The PDK used here is IHP SG13G2 with a modified .lib file: the timing, capacitance and power values were changed, while the .lef, .gds and wire RC files are unchanged. All results below are for the modified .lib, and differ from what the original PDK gives.

File: config.mk
export PLATFORM = ihp-sg13g2
export DESIGN_NAME = word_splitter_flat
export DESIGN_NICKNAME = d
export VERILOG_FILES = /design/src/rtl/word_splitter_pkg.sv /design/src/rtl/word_splitter_if.sv /design/src/rtl/word_splitter_half_select.sv /design/src/rtl/word_splitter.sv /design/src/flat_wrapper.sv
export SDC_FILE = /design/constraint.sdc
export NUM_CORES = 1
export LEC_CHECK = 0
export BUFFER_PORTS_ARGS = -buffer_cell sg13g2_buf_2
export CAP_MARGIN = 20
export CORE_UTILIZATION = 39
export DETAILED_ROUTE_END_ITERATION = 8
export LIB_FILES = /design/modified/sg13g2_stdcell_typ_1p20V_25C.lib
export PLACE_DENSITY_LB_ADDON = 0.3
export RECOVER_POWER = 100
export SYNTH_ARGS = -nofsm -noshare
export SYNTH_HDL_FRONTEND = slang
export SYNTH_HIERARCHICAL = 1
export SYNTH_SLANG_ARGS = --single-unit
File: constraint.sdc
create_clock -name clk -period 1.6 [get_ports clk]
set_input_delay 0 -clock clk [delete_from_list [all_inputs] [get_ports clk]]
set_output_delay 0 -clock clk [all_outputs]
set_load 0.02 [all_outputs]
File: src/rtl/word_splitter_pkg.sv
// Shared definitions for the word splitter: FSM state encoding and the
// widths of the wide input word and the narrow output half.
package word_splitter_pkg;

  localparam int WORD_W = 32;
  localparam int HALF_W = 16;

  typedef enum logic [1:0] {
    ST_IDLE  = 2'd0,  // no word held
    ST_BEAT0 = 2'd1,  // first half presented
    ST_BEAT1 = 2'd2   // second half presented
  } state_t;

endpackage

File: src/rtl/word_splitter_if.sv
// Handshake bundle for the word splitter.
//   Input side : in_valid/in_ready/in_data (32-bit word)
//   Output side: out_valid/out_ready/out_data (16-bit half) plus out_last
// Modports:
//   slave  - the splitter's view (accepts words, produces halves)
//   master - the environment's view (offers words, consumes halves)
interface word_splitter_if;
  import word_splitter_pkg::*;

  logic              in_valid;
  logic              in_ready;
  logic [WORD_W-1:0] in_data;
  logic              out_valid;
  logic              out_ready;
  logic [HALF_W-1:0] out_data;
  logic              out_last;

  modport slave (
    input  in_valid, in_data, out_ready,
    output in_ready, out_valid, out_data, out_last
  );

  modport master (
    output in_valid, in_data, out_ready,
    input  in_ready, out_valid, out_data, out_last
  );

endinterface

File: src/rtl/word_splitter_half_select.sv
// half_select: combinational mux returning one 16-bit half of a 32-bit word.
//   word  - source word
//   beat  - beat index (0 = first beat, 1 = second beat)
//   half  - selected half
// HI_FIRST=0 sends the low half on beat 0; HI_FIRST=1 sends the high half
// on beat 0.
module half_select
  import word_splitter_pkg::*;
#(
  parameter int HI_FIRST = 0
) (
  input  logic [WORD_W-1:0] word,
  input  logic              beat,
  output logic [HALF_W-1:0] half
);

  logic take_high;

  // The high half is taken on beat 1 normally, on beat 0 when order is swapped.
  assign take_high = beat ^ (HI_FIRST != 0);
  assign half      = take_high ? word[WORD_W-1:HALF_W] : word[HALF_W-1:0];

endmodule

File: src/rtl/word_splitter.sv
// word_splitter: accepts one 32-bit word over a valid/ready handshake and
// emits it as two 16-bit beats on a registered 16-bit valid/ready output.
// One word is held at a time; a new word may be accepted on the same edge
// the final beat transfers, so words stream back-to-back at 2 beats/word.
// Ports:
//   clk  - rising-edge clock
//   rst  - synchronous active-high reset (clears state and data registers)
//   bus  - word_splitter_if.slave: in_valid/in_ready/in_data,
//          out_valid/out_ready/out_data/out_last
//   busy - a word is held (state != IDLE)
// Parameter HI_FIRST: 0 = low half first, 1 = high half first.
// Optional macro WORD_SPLITTER_ZERO_HIGH_SKIP_EN: a word whose upper half is
// zero goes out as a single beat (its low half) with out_last=1.
module word_splitter
  import word_splitter_pkg::*;
#(
  parameter int HI_FIRST = 0
) (
  input  logic            clk,
  input  logic            rst,
  word_splitter_if.slave  bus,
  output logic            busy
);

  state_t            state_q, state_d;
  logic [WORD_W-1:0] word_q, word_d;
  logic [HALF_W-1:0] out_data_q, out_data_d;
  logic              out_last_q, out_last_d;

  logic              in_ready;
  logic              accept;
  logic              xfer;
  logic              load;
  logic              skip;
  logic [HALF_W-1:0] first_half;
  logic [HALF_W-1:0] sel_first;
  logic [HALF_W-1:0] sel_second;

  // First beat comes straight from the incoming word so it can be registered
  // on the accept edge; second beat comes from the held word.
  half_select #(.HI_FIRST(HI_FIRST)) u_sel_first (
    .word (bus.in_data),
    .beat (1'b0),
    .half (sel_first)
  );

  half_select #(.HI_FIRST(HI_FIRST)) u_sel_second (
    .word (word_q),
    .beat (1'b1),
    .half (sel_second)
  );

`ifdef WORD_SPLITTER_ZERO_HIGH_SKIP_EN
  // Zero upper half: a single beat carrying the low half, whatever the order.
  assign skip       = (bus.in_data[WORD_W-1:HALF_W] == '0);
  assign first_half = skip ? bus.in_data[HALF_W-1:0] : sel_first;
`else
  assign skip       = 1'b0;
  assign first_half = sel_first;
`endif

  // in_ready depends only on state and out_ready, never on in_valid.
  // The BEAT0 term only fires for a single-beat word (out_last set in BEAT0).
  assign in_ready = (state_q == ST_IDLE)
                  | ((state_q == ST_BEAT1) & bus.out_ready)
                  | ((state_q == ST_BEAT0) & out_last_q & bus.out_ready);

  assign accept = bus.in_valid & in_ready;
  assign xfer   = (state_q != ST_IDLE) & bus.out_ready;

  always_comb begin
    state_d    = state_q;
    word_d     = word_q;
    out_data_d = out_data_q;
    out_last_d = out_last_q;
    load       = 1'b0;

    unique case (state_q)
      ST_IDLE: begin
        if (accept) load = 1'b1;
      end
      ST_BEAT0: begin
        if (xfer) begin
          if (out_last_q) begin
            // Single-beat word finished.
            if (accept) begin
              load = 1'b1;
            end else begin
              state_d    = ST_IDLE;
              out_last_d = 1'b0;
            end
          end else begin
            state_d    = ST_BEAT1;
            out_data_d = sel_second;
            out_last_d = 1'b1;
          end
        end
      end
      ST_BEAT1: begin
        if (xfer) begin
          if (accept) begin
            load = 1'b1;
          end else begin
            state_d    = ST_IDLE;
            out_last_d = 1'b0;
          end
        end
      end
      default: begin
        state_d    = ST_IDLE;
        out_last_d = 1'b0;
      end
    endcase

    if (load) begin
      state_d    = ST_BEAT0;
      word_d     = bus.in_data;
      out_data_d = first_half;
      out_last_d = skip;
    end
  end

  always_ff @(posedge clk) begin
    if (rst) begin
      state_q    <= ST_IDLE;
      word_q     <= '0;
      out_data_q <= '0;
      out_last_q <= 1'b0;
    end else begin
      state_q    <= state_d;
      word_q     <= word_d;
      out_data_q <= out_data_d;
      out_last_q <= out_last_d;
    end
  end

  assign bus.in_ready  = in_ready;
  assign bus.out_valid = (state_q != ST_IDLE);
  assign bus.out_data  = out_data_q;
  assign bus.out_last  = out_last_q;
  assign busy          = (state_q != ST_IDLE);

endmodule

File: src/flat_wrapper.sv
// flat-port wrapper written by rule: the top's interface ports become plain ports
module word_splitter_flat import word_splitter_pkg::*;
#(
  parameter int HI_FIRST = 0
)
  (clk, rst, busy, bus_in_valid, bus_in_data, bus_out_ready, bus_in_ready, bus_out_valid, bus_out_data, bus_out_last);
  word_splitter_if bus_i ();
  input  logic clk;
  input  logic rst;
  output logic busy;
  input wire logic [$bits(bus_i.in_valid)-1:0] bus_in_valid;
  input wire logic [$bits(bus_i.in_data)-1:0] bus_in_data;
  input wire logic [$bits(bus_i.out_ready)-1:0] bus_out_ready;
  output wire logic [$bits(bus_i.in_ready)-1:0] bus_in_ready;
  output wire logic [$bits(bus_i.out_valid)-1:0] bus_out_valid;
  output wire logic [$bits(bus_i.out_data)-1:0] bus_out_data;
  output wire logic [$bits(bus_i.out_last)-1:0] bus_out_last;
  assign bus_i.in_valid = bus_in_valid;
  assign bus_i.in_data = bus_in_data;
  assign bus_i.out_ready = bus_out_ready;
  assign bus_in_ready = bus_i.in_ready;
  assign bus_out_valid = bus_i.out_valid;
  assign bus_out_data = bus_i.out_data;
  assign bus_out_last = bus_i.out_last;
  word_splitter #(.HI_FIRST(HI_FIRST)) u_core (.clk(clk), .rst(rst), .bus(bus_i), .busy(busy));
endmodule
File: ihp-sg13g2_excerpts/config.mk
# From ihp-sg13g2/config.mk (excerpt)
# The design's config.mk overrides what is set with ?=.
export DONT_USE_CELLS += \
sg13g2_lgcp_1 \
sg13g2_sighold \
sg13g2_slgcp_1 \
sg13g2_dfrbp_2
export CORE_MARGIN ?= 17.5
export PLACE_DENSITY ?= 0.65
export MIN_ROUTING_LAYER    ?= Metal2
export MAX_ROUTING_LAYER    ?= Metal5
File: ihp-sg13g2_excerpts/tech.lef
# From ihp-sg13g2/lef/sg13g2_tech.lef (excerpt)
LAYER Metal2
  TYPE ROUTING ;
  DIRECTION VERTICAL ;
  PITCH 0.48 ;
  WIDTH 0.20 ;
END Metal2
LAYER Metal3
  TYPE ROUTING ;
  DIRECTION HORIZONTAL ;
  PITCH 0.42 ;
  WIDTH 0.20 ;
END Metal3
LAYER Metal4
  TYPE ROUTING ;
  DIRECTION VERTICAL ;
  PITCH 0.48 ;
  WIDTH 0.20 ;
END Metal4
LAYER Metal5
  TYPE ROUTING ;
  DIRECTION HORIZONTAL ;
  PITCH 0.42 ;
  WIDTH 0.20 ;
END Metal5
# From ihp-sg13g2/lef/sg13g2_stdcell.lef (excerpt)
SITE CoreSite
  CLASS CORE ;
  SIZE 0.48 BY 3.78 ;
END CoreSite
File: ihp-sg13g2_excerpts/setRC.tcl
# From ihp-sg13g2/setRC.tcl (excerpt)
# Resistance in kohm and capacitance in pF, per um of wire. Final timing uses extracted values instead.
set_layer_rc -layer Metal2 -resistance 2.53519E-03 -capacitance 1.69121E-04
set_layer_rc -layer Metal3 -resistance 1.54329E-03 -capacitance 1.82832E-04
set_layer_rc -layer Metal4 -resistance 6.31424E-04 -capacitance 1.66454E-04
set_layer_rc -layer Metal5 -resistance 6.84051E-04 -capacitance 8.57431E-05
set_wire_rc -signal -resistance 2.07259E-03 -capacitance 1.73072E-04
set_wire_rc -clock -resistance 2.48603E-03 -capacitance 1.44812E-04
File: ihp-sg13g2_excerpts/modified/cells.lib
/* modified .lib: these are not the original PDK's values */
/* Excerpt of the modified library that the flow read. Cells: for some kinds of gate, the type with
   the most instances after synthesis of run 1. Some cells of the worst setup path after synthesis
   of run 1 are included. Delay tables are given for some arcs of that path, cut to the rows and
   columns near its slews and loads. Where several tables fit an arc's edges, the slowest sets its
   delay; tables that set no delay on this path are left out. Further tables are examples, with
   their first few index points only. Everything else is left out. */
/* /design/modified/sg13g2_stdcell_typ_1p20V_25C.lib (modified) */
library (sg13g2_stdcell_typ_1p20V_25C) {
  delay_model : table_lookup;
  capacitive_load_unit (1,pf);
  leakage_power_unit : "1pW";
  time_unit : "1ns";
  voltage_unit : "1V";
  input_threshold_pct_fall : 50;
  input_threshold_pct_rise : 50;
  nom_voltage : 1.2;
  output_threshold_pct_fall : 50;
  output_threshold_pct_rise : 50;
  slew_lower_threshold_pct_fall : 20;
  slew_lower_threshold_pct_rise : 20;
  slew_upper_threshold_pct_fall : 80;
  slew_upper_threshold_pct_rise : 80;
  power_lut_template (POWER_7x7ds1) {
    variable_1 : input_transition_time;
    variable_2 : total_output_net_capacitance;
  }
  lu_table_template (TIMING_DELAY_7x7ds1) {
    variable_1 : input_net_transition;
    variable_2 : total_output_net_capacitance;
  }
  power_lut_template (passive_POWER_7x1ds1) {
    variable_1 : input_transition_time;
  }
  cell (sg13g2_a21oi_1) {
    area : 9.072;
    cell_leakage_power : 104.174;
    pin (Y) {
      direction : "output";
      function : "!((A1*A2)+B1)";
      max_capacitance : 0.3;
      timing () {
        related_pin : "A1";
        timing_sense : negative_unate;
        timing_type : combinational;
        cell_rise (TIMING_DELAY_7x7ds1) {
          index_1 ("0.0186, 0.0966");
          index_2 ("0.001, 0.0234, 0.039");
          values ( \
            "0.0473793, 0.18049, 0.271423", \
            "0.0733743, 0.213274, 0.304635" \
          );
        }
      }
    }
    pin (A1) {
      direction : "input";
      capacitance : 0.00373726;
    }
    pin (A2) {
      direction : "input";
      capacitance : 0.00378137;
    }
    pin (B1) {
      direction : "input";
      capacitance : 0.00356908;
    }
  }
  cell (sg13g2_and2_1) {
    area : 9.072;
    pin (X) {
      direction : "output";
      function : "(A*B)";
      max_capacitance : 0.3;
      timing () {
        related_pin : "B";
        timing_sense : positive_unate;
        timing_type : combinational;
        cell_fall (TIMING_DELAY_7x7ds1) {
          index_1 ("0.174, 0.3294");
          index_2 ("0.001, 0.0234, 0.039");
          values ( \
            "0.163164, 0.242812, 0.29049", \
            "0.208186, 0.29253, 0.340203" \
          );
        }
      }
    }
    pin (A) {
      direction : "input";
      capacitance : 0.00322905;
    }
    pin (B) {
      direction : "input";
      capacitance : 0.00322087;
    }
  }
  cell (sg13g2_and3_1) {
    area : 12.7008;
    cell_leakage_power : 114.396;
    pin (X) {
      direction : "output";
      function : "(A*B*C)";
      max_capacitance : 0.3;
    }
    pin (A) {
      direction : "input";
      capacitance : 0.00322036;
    }
    pin (B) {
      direction : "input";
      capacitance : 0.0031933;
    }
    pin (C) {
      direction : "input";
      capacitance : 0.00320355;
    }
  }
  cell (sg13g2_buf_1) {
    area : 7.2576;
    cell_leakage_power : 114.73;
    pin (X) {
      direction : "output";
      function : "A";
      max_capacitance : 0.3;
    }
    pin (A) {
      direction : "input";
      capacitance : 0.0026029;
    }
  }
  cell (sg13g2_buf_16) {
    area : 45.36;
    pin (X) {
      direction : "output";
      function : "A";
      max_capacitance : 4.8;
      timing () {
        related_pin : "A";
        timing_sense : positive_unate;
        timing_type : combinational;
        cell_fall (TIMING_DELAY_7x7ds1) {
          index_1 ("0.0186, 0.0966");
          index_2 ("0.001, 0.3744, 0.624");
          values ( \
            "0.0631229, 0.12956, 0.165312", \
            "0.100157, 0.167888, 0.203552" \
          );
        }
      }
    }
    pin (A) {
      direction : "input";
      capacitance : 0.0196074;
    }
  }
  cell (sg13g2_dfrbpq_1) {
    area : 48.9888;
    cell_leakage_power : 510.516;
    pin (Q) {
      direction : "output";
      function : "IQ";
      max_capacitance : 0.3;
      timing () {
        related_pin : "CLK";
        timing_sense : non_unate;
        timing_type : rising_edge;
        cell_rise (TIMING_DELAY_7x7ds1) {
          index_1 ("0.0186, 0.0966");
          index_2 ("0.001, 0.0234");
          values ( \
            "0.159438, 0.225987", \
            "0.197761, 0.264896" \
          );
        }
      }
    }
    pin (CLK) {
      direction : "input";
      capacitance : 0.00293586;
      internal_power () {
        rise_power (passive_POWER_7x1ds1) {
          index_1 ("0.0186, 0.0966, 0.174");
          values ( \
            "0.0127038, 0.0122596, 0.0122899" \
          );
        }
      }
    }
    pin (D) {
      direction : "input";
      capacitance : 0.0015048;
    }
    pin (RESET_B) {
      direction : "input";
      capacitance : 0.00539186;
    }
    ff (IQ,IQN) {
      clear : "RESET_B'";
      clocked_on : "CLK";
      next_state : "D";
    }
  }
  cell (sg13g2_inv_1) {
    area : 5.4432;
    cell_leakage_power : 75.6038;
    pin (Y) {
      direction : "output";
      function : "!(A)";
      max_capacitance : 0.3;
      timing () {
        related_pin : "A";
        timing_sense : negative_unate;
        timing_type : combinational;
        cell_rise (TIMING_DELAY_7x7ds1) {
          index_1 ("0.0186, 0.0966");
          index_2 ("0.001, 0.0234, 0.039");
          values ( \
            "0.0183026, 0.0755582, 0.114042", \
            "0.0354517, 0.113367, 0.153384" \
          );
        }
      }
    }
    pin (A) {
      direction : "input";
      capacitance : 0.0028101;
    }
  }
  cell (sg13g2_mux2_1) {
    area : 18.144;
    cell_leakage_power : 177.364;
    pin (X) {
      direction : "output";
      function : "(!S*A0)+(S*A1)";
      max_capacitance : 0.3;
      timing () {
        related_pin : "S";
        timing_sense : negative_unate;
        timing_type : combinational;
        when : "(A0 * !A1)";
        cell_rise (TIMING_DELAY_7x7ds1) {
          index_1 ("0.0186, 0.0966");
          index_2 ("0.001, 0.0234, 0.039");
          values ( \
            "0.0993833, 0.158931, 0.196499", \
            "0.128022, 0.18766, 0.225239" \
          );
        }
      }
      internal_power () {
        related_pin : "S";
        rise_power (POWER_7x7ds1) {
          index_1 ("0.0186, 0.0966");
          index_2 ("0.001, 0.0234, 0.039");
          values ( \
            "0.0112552, 0.0117271, 0.0117612", \
            "0.0111419, 0.0115899, 0.0116624" \
          );
        }
      }
    }
    pin (A0) {
      direction : "input";
      capacitance : 0.00383716;
    }
    pin (A1) {
      direction : "input";
      capacitance : 0.00398076;
    }
    pin (S) {
      direction : "input";
      capacitance : 0.00696943;
    }
  }
  cell (sg13g2_nand2b_1) {
    area : 9.072;
    cell_leakage_power : 82.3155;
    pin (Y) {
      direction : "output";
      function : "!(!A_N*B)";
      max_capacitance : 0.3;
    }
    pin (A_N) {
      direction : "input";
      capacitance : 0.00244398;
    }
    pin (B) {
      direction : "input";
      capacitance : 0.00329765;
    }
  }
  cell (sg13g2_nand3_1) {
    area : 9.072;
    pin (Y) {
      direction : "output";
      function : "!(A*B*C)";
      max_capacitance : 0.3;
      timing () {
        related_pin : "A";
        timing_sense : negative_unate;
        timing_type : combinational;
        cell_fall (TIMING_DELAY_7x7ds1) {
          index_1 ("0.0966, 0.174, 0.3294");
          index_2 ("0.0234, 0.039, 0.0648");
          values ( \
            "0.18886, 0.270286, 0.404243", \
            "0.219526, 0.302563, 0.43677", \
            "0.27075, 0.362028, 0.500997" \
          );
        }
      }
    }
    pin (A) {
      direction : "input";
      capacitance : 0.00313895;
    }
    pin (B) {
      direction : "input";
      capacitance : 0.00328034;
    }
    pin (C) {
      direction : "input";
      capacitance : 0.0032473;
    }
  }
  cell (sg13g2_nor2b_1) {
    area : 9.072;
    cell_leakage_power : 87.2729;
    pin (Y) {
      direction : "output";
      function : "!(A+!B_N)";
      max_capacitance : 0.3;
      timing () {
        related_pin : "A";
        timing_sense : negative_unate;
        timing_type : combinational;
        cell_rise (TIMING_DELAY_7x7ds1) {
          index_1 ("0.0186, 0.0966");
          index_2 ("0.001, 0.0234, 0.039");
          values ( \
            "0.038501, 0.183216, 0.281499", \
            "0.063497, 0.221662, 0.320071" \
          );
        }
      }
      internal_power () {
        related_pin : "B_N";
        rise_power (POWER_7x7ds1) {
          index_1 ("0.0186, 0.0966, 0.174");
          index_2 ("0.001, 0.0234, 0.039");
          values ( \
            "0.00427852, 0.00444254, 0.00443083", \
            "0.00418083, 0.00439076, 0.00448263", \
            "0.00414812, 0.00434095, 0.00434764" \
          );
        }
      }
    }
    pin (A) {
      direction : "input";
      capacitance : 0.0026896;
    }
    pin (B_N) {
      direction : "input";
      capacitance : 0.00208466;
    }
  }
  cell (sg13g2_o21ai_1) {
    area : 9.072;
    cell_leakage_power : 126.64;
    pin (Y) {
      direction : "output";
      function : "!((A1+A2)*B1)";
      max_capacitance : 0.3;
      timing () {
        related_pin : "A1";
        timing_sense : negative_unate;
        timing_type : combinational;
        cell_rise (TIMING_DELAY_7x7ds1) {
          index_1 ("0.0186, 0.0966");
          index_2 ("0.001, 0.0234");
          values ( \
            "0.0695152, 0.232572", \
            "0.0991622, 0.266273" \
          );
        }
      }
    }
    pin (A1) {
      direction : "input";
      capacitance : 0.00343898;
    }
    pin (A2) {
      direction : "input";
      capacitance : 0.00340741;
    }
    pin (B1) {
      direction : "input";
      capacitance : 0.00327382;
    }
  }
  cell (sg13g2_or2_1) {
    area : 9.072;
    cell_leakage_power : 110.299;
    pin (X) {
      direction : "output";
      function : "(A+B)";
      max_capacitance : 0.3;
      timing () {
        related_pin : "A";
        timing_sense : positive_unate;
        timing_type : combinational;
        cell_rise (TIMING_DELAY_7x7ds1) {
          index_1 ("0.0186, 0.0966, 0.174");
          index_2 ("0.001, 0.0234, 0.039, 0.0648");
          values ( \
            "0.064258, 0.139469, 0.188982, 0.270708", \
            "0.106625, 0.182432, 0.232006, 0.313657", \
            "0.133947, 0.210745, 0.260272, 0.341848" \
          );
        }
      }
    }
    pin (A) {
      direction : "input";
      capacitance : 0.00259219;
    }
    pin (B) {
      direction : "input";
      capacitance : 0.00241198;
    }
  }
  cell (sg13g2_tiehi) {
    area : 7.2576;
    cell_leakage_power : 53.4208;
    pin (L_HI) {
      direction : "output";
      function : "1";
    }
  }
  cell (sg13g2_xor2_1) {
    area : 14.5152;
    cell_leakage_power : 131.22;
    pin (X) {
      direction : "output";
      function : "(A^B)";
      max_capacitance : 0.3;
      timing () {
        related_pin : "A";
        timing_sense : non_unate;
        timing_type : combinational;
        cell_rise (TIMING_DELAY_7x7ds1) {
          index_1 ("0.0186, 0.0966");
          index_2 ("0.001, 0.0234");
          values ( \
            "0.046981, 0.152534", \
            "0.0698717, 0.179014" \
          );
        }
      }
    }
    pin (A) {
      direction : "input";
      capacitance : 0.00683687;
    }
    pin (B) {
      direction : "input";
      capacitance : 0.00611138;
    }
  }
}
(results with the modified .lib)
Cells and area after synthesis of run 1, for the excerpt's cell types
Cells by type: nor2b_1 (number 67, total area 607.8 um^2); mux2_1 (number 52, total area 943.5 um^2); dfrbpq_1 (number 51, total area 2498.4 um^2); nand2b_1 (number 20, total area 181.4 um^2); a21oi_1 (number 19, total area 172.4 um^2); o21ai_1 (number 17, total area 154.2 um^2); buf_1 (number 13, total area 94.3 um^2); buf_16 (number 7, total area 317.5 um^2); nand3_1 (number 2, total area 18.1 um^2); inv_1 (number 2, total area 10.9 um^2); xor2_1 (number 1, total area 14.5 um^2); and3_1 (number 1, total area 12.7 um^2); and2_1 (number 1, total area 9.1 um^2); or2_1 (number 1, total area 9.1 um^2); tiehi (number 1, total area 7.3 um^2); types not in the excerpt (10) (number 60, total area 723.3 um^2); all cells (number 315, total area 5774.6 um^2).

Cell delays on the worst setup path before layout of run 1
No wires, ideal clock.

Path kind: reg2reg. Clock arrival at the launching flip-flop: 0.0000 ns.

Arcs: dfrbpq_1 (arc CLK->Q, edges rise->rise, input transition 0.0000 ns, load capacitance 0.0212 pF, arc delay 0.2102 ns, output arrival 0.2102 ns); or2_1 (arc A->X, edges rise->rise, input transition 0.0966 ns, load capacitance 0.0258 pF, arc delay 0.1901 ns, output arrival 0.4003 ns); nand3_1 (arc A->Y, edges rise->fall, input transition 0.1290 ns, load capacitance 0.0263 pF, arc delay 0.2168 ns, output arrival 0.6171 ns); and2_1 (arc B->X, edges fall->fall, input transition 0.2092 ns, load capacitance 0.0041 pF, arc delay 0.1845 ns, output arrival 0.8016 ns); buf_4 (arc A->X, edges fall->fall, input transition 0.0406 ns, load capacitance 0.0716 pF, arc delay 0.1222 ns, output arrival 0.9238 ns); buf_16 (arc A->X, edges fall->fall, input transition 0.0680 ns, load capacitance 0.0691 pF, arc delay 0.0989 ns, output arrival 1.0226 ns); mux2_1 (arc S->X, edges fall->rise, input transition 0.0303 ns, load capacitance 0.0015 pF, arc delay 0.1050 ns, output arrival 1.1276 ns).

Arrival: 1.1276 ns. Required time: 1.4805 ns. Path slack: 0.3529 ns.

(results with the modified .lib)
==> impl_metrics.env, run 1 <==
export IMPL_arrival_ns=1.49
export IMPL_dr_wl_metal3_um=4831
export IMPL_maxCapViolCount=0
export IMPL_rsz0062_at_grt="no"
export IMPL_cp_max_fo=8
export IMPL_outcome="finished, final reports clean"
export IMPL_synth_seq_cells=51
export IMPL_fp_dieW_um=156.7
export IMPL_drc=0
export IMPL_cp_startpoint="u_core/state_q[1]"
export IMPL_nets=474
export IMPL_worstMarginPinSlew_ns=0.2352
export IMPL_synthTopCellsByArea="dfrbpq_1 43%, mux2_1 16%, nor2b_1 11%, buf_16 5.5%, mux2_2 4.1%"
export IMPL_skew_ns=0.003876
export IMPL_yosysMostFrequentCell="nor2b_1"
export IMPL_synth_ff_type="dfrbpq_1"
export IMPL_synth_common_cells="67 x nor2b_1, 52 x mux2_1, 51 x dfrbpq_1"
export IMPL_clkSinkCount=51
export IMPL_hpwl_um=8156
export IMPL_crit_path_end="u_core/word_q[19]"
export IMPL_drv_fanout=0
export IMPL_synth_top_cell_area_share_pct=43.27
export IMPL_min_path_type="input port to flip-flop"
export IMPL_p_total_mw=3.106
export IMPL_clockBufferDepth=2
export IMPL_fmax_ghz=0.7323
export IMPL_htree_levels=3
export IMPL_routed_via_density=5.299
export IMPL_drt_metal2_wl_um=5334
export IMPL_grt_max_degree=17
export IMPL_clkLatencyLatePin_ns=0.24
export IMPL_dr_pass1_iters=4
export IMPL_setup_tns_ns=0
export IMPL_synth_top_area_cell="dfrbpq_1"
export IMPL_synth_area_um2=5775
export IMPL_setup_viol=0
export IMPL_synth_distinct_cells=25
export IMPL_drtIter0Drc=74
export IMPL_reg2reg_depth=6
export IMPL_rows=31
export IMPL_cts_resized=0
export IMPL_hold_viol=0
export IMPL_num_vias=2337
export IMPL_r2r_end="u_core/word_q[19]"
export IMPL_grt_pass1_wl_um=15440
export IMPL_power_density_nw_per_um2=474.7
export IMPL_clk_pin_slew_ns=0.05
export IMPL_nFillCells=875
export IMPL_cellLeakagePower_nw=460.0
export IMPL_worstSetupPathType="flip-flop to flip-flop"
export IMPL_fin_crit_sh_pct=85.35
export IMPL_io_buffers=55
export IMPL_layout_drive_gt1_share_pct=14.74
export IMPL_totalWireLength_um=10210
export IMPL_layout_min_cycle_time_ns=1.366
export IMPL_crit_required_ns=1.73
export IMPL_final_seq_area_um2=2498
export IMPL_fp_dieH_um=156.7
export IMPL_vdd_drop_max_mv=3.361
export IMPL_yosys_warnings=6
export IMPL_gp_congestion=0.4801
export IMPL_metal4_length_um=41
export IMPL_drv_slew=0
export IMPL_max_slew_margin_rel_pct=90.62
export IMPL_seq_area_frac_synth_pct=43.27
export IMPL_gr_usage_all_layers_pct=5.670
export IMPL_r2r_slack_ns=0.23
export IMPL_num_antenna_cells=0
export IMPL_core_area_um2=14170
export IMPL_start_kind="flip-flop"
export IMPL_wl_per_cell_um=23.15
export IMPL_area_growth_pct=13.29
export IMPL_grt_pass1_vias=2551
export IMPL_synth_cells=315
export IMPL_gr_total_overflow=0
export IMPL_clockRootBuffer="buf_4"
export IMPL_cts_made_buffers=9
export IMPL_cts_tree="done"
export IMPL_multi_input_area_um2=2722
export IMPL_antenna_found_initial=0
export IMPL_worstSetupEndpointType="flip-flop"
export IMPL_drtAntennaViolNets=0
export IMPL_syn_area_per_cell_um2=18.33
export IMPL_die_area_um2=24550
export IMPL_num_tap_cells=0
export IMPL_io_pins=56
export IMPL_initial_utilization_pct=40.75
export IMPL_rr_startpoint="u_core/state_q[1]"
==> registers in the layout (all words and copies together), names as in the netlist <==
name	cells
u_core/bus.out_last	1
u_core/bus.out_data	16
u_core/word_q	32
u_core/state_q	2
==> cell families (layout without fill, tap and decap cells) <==
kind of cell,count (synthesis),after routing,synth area share [%]
AND/OR/NAND/NOR,113,113,17.34
multiplexers,64,64,20.49
AO/OA/AOI/OAI,54,54,9.037
flip-flops,51,51,43.27
buffers and inverters,30,105,9.363
other,2,53,0.2514
XOR/XNOR,1,1,0.2514
==> worst min-delay path by stage <==
stage | end | cells after the start | start | slack [ns]
finish | u_core/word_q[3] | 3 | bus_in_data[3] | 0.02
global route | u_core/word_q[0] | 3 | bus_in_data[0] | 0.0009
CTS | u_core/word_q[18] | 3 | bus_in_data[18] | 0.005
detailed placement | u_core/bus.out_last | 2 | rst | 0.19
global placement | u_core/bus.out_last | 2 | rst | 0.18
floorplan | bus_in_ready | 2 | bus_out_ready | 0.13
==> layout make-up <==
class,count,share of cell area (%)
multi-input combinational,232,41.60
timing repair buffer,89,11.48
clock buffer,14,2.690
inverter,2,0.1664
tie,53,5.879
sequential,51,38.19
==> metal layers <==
metal   vias up  GRT usage (%)  part of all wire [%]
Metal5        -              0                     0
Metal4        0              0                  0.40
Metal3       10          9.705                    47
Metal2     1020          13.34                    52
Metal1     1307              -                     -
==> what timing repair did <==
item	CTS	global route
setup buffers	0	0
endpoints found under the setup margin	0	0
hold endpoints to repair	2	2
hold buffers	2	2
==> stage by stage <==
stage                     instances  cell area, µm²  hold slack, ns  setup WS (ns)  utilization, %
after floorplan                 366            6145          0.1290         0.3529               -
after global placement          423            6340          0.1844         0.3043           44.73
after detailed placement        423            6340          0.1899         0.2598           44.73
after CTS                       439            6548        0.004747         0.2428           46.20
after global routing            441            6543       0.0009360         0.1303           46.16
final                           441            6543         0.01786         0.2345           46.16
==> cell usage in the layout, fill, tap and decap left out, types with 2 or more instances in the layout <==
cell           count
a21oi_1           19
a22oi_1           18
buf_1             47
buf_2             43
buf_4              9
dfrbpq_1          51
dlygate4sd3_1      4
inv_1              2
mux2_1            52
mux2_2            12
nand2_1           17
nand2b_1          20
nand3_1            2
nor2_1             2
nor2b_1           67
o21ai_1           17
tiehi             52
==> worst max-delay path, cell delays in order, from the launching register on <==
cell and delay (ns):
dfrbpq_1 0.24, or2_1 0.17, nand3_1 0.07, and2_1 0.16
buf_2 0.18, buf_1 0.24, mux2_1 0.18
==> power by group <==
group          switching (mW)  internal [mW]
clock network           0.295          0.216
registers              0.0319           2.11
logic                   0.221          0.234
total                   0.548           2.56
Power figures use the tool's default switching activity.
==> run 2: changes to the inputs <==
- CAP_MARGIN: 20 -> not set
- clock period: 1.6 -> 1.2 ns (I/O delays scaled with it)
(results with the modified .lib)
==> run 2 against run 1 <==
  * Global-route usage grew 0.26 points
  * Register-to-register slack lost 0.14 ns
  * Largest power group unchanged
  * Clock skew is 0.00057 ns higher
  * Wire length up 1.1%
  * Final cell count increased by 4.5%
  * Maximum frequency increased by 24%
  * Largest cell class unchanged
  * Critical path type unchanged
  * Design area increased by 5.3%
  * Combinational power rose by 44%
==> impl_metrics.env, run 2 (synthesized netlist as in run 1, its figures left out) <==
export IMPL_gr_usage_all_layers_pct=5.928
export IMPL_hold_viol=0
export IMPL_worst_slack_ns=0.09496
export IMPL_setup_viol=0
export IMPL_dr_pass1_iters=4
export IMPL_drv_fanout=0
export IMPL_rows=31
export IMPL_routed_via_density=5.347
export IMPL_cts_made_buffers=9
export IMPL_final_common_cell="nor2b_1"
export IMPL_p_total_mw=4.201
export IMPL_start_kind="flip-flop"
export IMPL_pwr_share_seq_pct=68.0
export IMPL_initial_utilization_pct=40.75
export IMPL_largest_reg_flops=32
export IMPL_hpwl_um=8072
export IMPL_clkPwrFrac_pct=16.5
export IMPL_io_buffers=55
export IMPL_gp_congestion=0.4819
export IMPL_gr_total_overflow=0
export IMPL_wl_per_cell_um=22.39
export IMPL_num_vias=2465
export IMPL_grt_max_degree=17
export IMPL_die_area_um2=24550
export IMPL_p_sw_mw=0.7496
export IMPL_skew_ns=0.004446
export IMPL_min_path_type="input port to flip-flop"
export IMPL_grt_pass1_wl_um=15930
export IMPL_htree_levels=3
export IMPL_worstMarginPinSlew_ns=0.2069
export IMPL_drtAntennaViolNets=0
export IMPL_fp_dieH_um=156.7
export IMPL_p_int_mw=3.451
export IMPL_pre_cts_ws_ns=0.05347
export IMPL_swShare_pct=17.84
export IMPL_totalWireLength_um=10320
export IMPL_clk_pin_slew_ns=0.05
export IMPL_layout_common_cells="67 x nor2b_1, 52 x mux2_1, 52 x tiehi"
export IMPL_fin_crit_sh_pct=92.09
export IMPL_drv_slew=0
export IMPL_fmax_ghz=0.9049
export IMPL_arrival_ns=1.24
export IMPL_outcome="finished, final reports clean"
export IMPL_setup_tns_ns=0
export IMPL_area_growth_pct=19.32
export IMPL_combinationalPowerShare_pct=15.5
export IMPL_final_cell_area_um2=6891
export IMPL_clockRootBuffer="buf_4"
export IMPL_antenna_found_initial=0
export IMPL_core_area_um2=14170
export IMPL_max_slew_margin_rel_pct=91.75
export IMPL_layout_drive_gt1_share_pct=16.27
export IMPL_io_pins=56
export IMPL_vdd_drop_max_mv=8.016
export IMPL_layout_min_cycle_time_ns=1.105
export IMPL_drtIter0Drc=97
export IMPL_power_density_nw_per_um2=609.7
export IMPL_clkLatencyLatePin_ns=0.25
export IMPL_placed_area_um2=6412
export IMPL_clockBufferDepth=2
export IMPL_worstSetupPathType="flip-flop to flip-flop"
export IMPL_grt_pass1_vias=2596
export IMPL_fin_util_pct=48.62
export IMPL_crit_required_ns=1.33
export IMPL_num_tap_cells=0
export IMPL_nets=494
export IMPL_maxCapViolCount=0
export IMPL_fp_dieW_um=156.7
export IMPL_num_antenna_cells=0
export IMPL_max_flop_register="u_core/word_q"
export IMPL_cp_max_fo=7
export IMPL_drc=0
export IMPL_clkSinkCount=51
export IMPL_cellLeakagePower_nw=447.5
export IMPL_cts_tree="done"
export IMPL_worstSetupEndpointType="flip-flop"
## run 2: cell types whose count changed in the layout (fill, tap and decap cells not counted), sizes merged
cell,previous run,this run
dlygate4sd3,4,19
buf,99,104
## run 2: worst paths after layout
kind	from	end	slack, ns	cells after the start
setup / recovery	u_core/state_q[1]	u_core/word_q[20]	0.09	6
hold / removal	bus_out_ready	u_core/state_q[0]	0.01	3
setup reg to reg	u_core/state_q[1]	u_core/word_q[20]	0.09	6
hold reg to reg	u_core/state_q[1]	u_core/bus.out_last	0.35	2
## run 2: what timing repair did
item,CTS,global route
hold buffers,5,14
setup endpoints to repair,0,44
hold endpoints to repair,5,14
gates resized for setup,0,3
setup buffers,0,3
## run 2: routing by layer
metal | wire length [µm] | global-route usage (%) | vias up | share of wire (%)
Metal2 | 5404 | 13.91 | 1095 | 52
Metal1 | - | - | 1351 | -
Metal5 | 0 | 0 | - | 0
Metal4 | 108 | 0 | 0 | 1.0
Metal3 | 4811 | 10.17 | 19 | 47
## run 2: power groups by stage
stage	Sequential, mW	Combinational (mW)	Clock, mW
2_1_floorplan	2.91	0.496	0
3_3_place_gp	2.89	0.615	0
3_5_place_dp	2.89	0.621	0
4_1_cts	2.86	0.632	0.713
5_1_grt	2.86	0.715	0.785
6_report	2.86	0.653	0.693
## run 2: area by class of cell
type	instances	area, µm²
Multi-Input combinational cell	232	2723
Fill cell	855	7283
Clock buffer	14	176.0
Sequential cell	51	2502
Inverter	2	10.89
Timing Repair Buffer	109	1094
Tie cell	53	384.7
## run 2: critical path: stages, from the launching register on
cell      delay (ns)
dfrbpq_2        0.23
or2_1           0.11
nand3_1         0.11
and2_2          0.18
buf_8           0.10
buf_2           0.11
mux2_1          0.13
## run 2: through the flow
stage                     hold WS (ns)  cells
after floorplan                 0.1252    366
after global placement          0.2118    425
after detailed placement        0.2019    425
after CTS                    0.0003726    444
after global routing         0.0002698    461
final                          0.01286    461
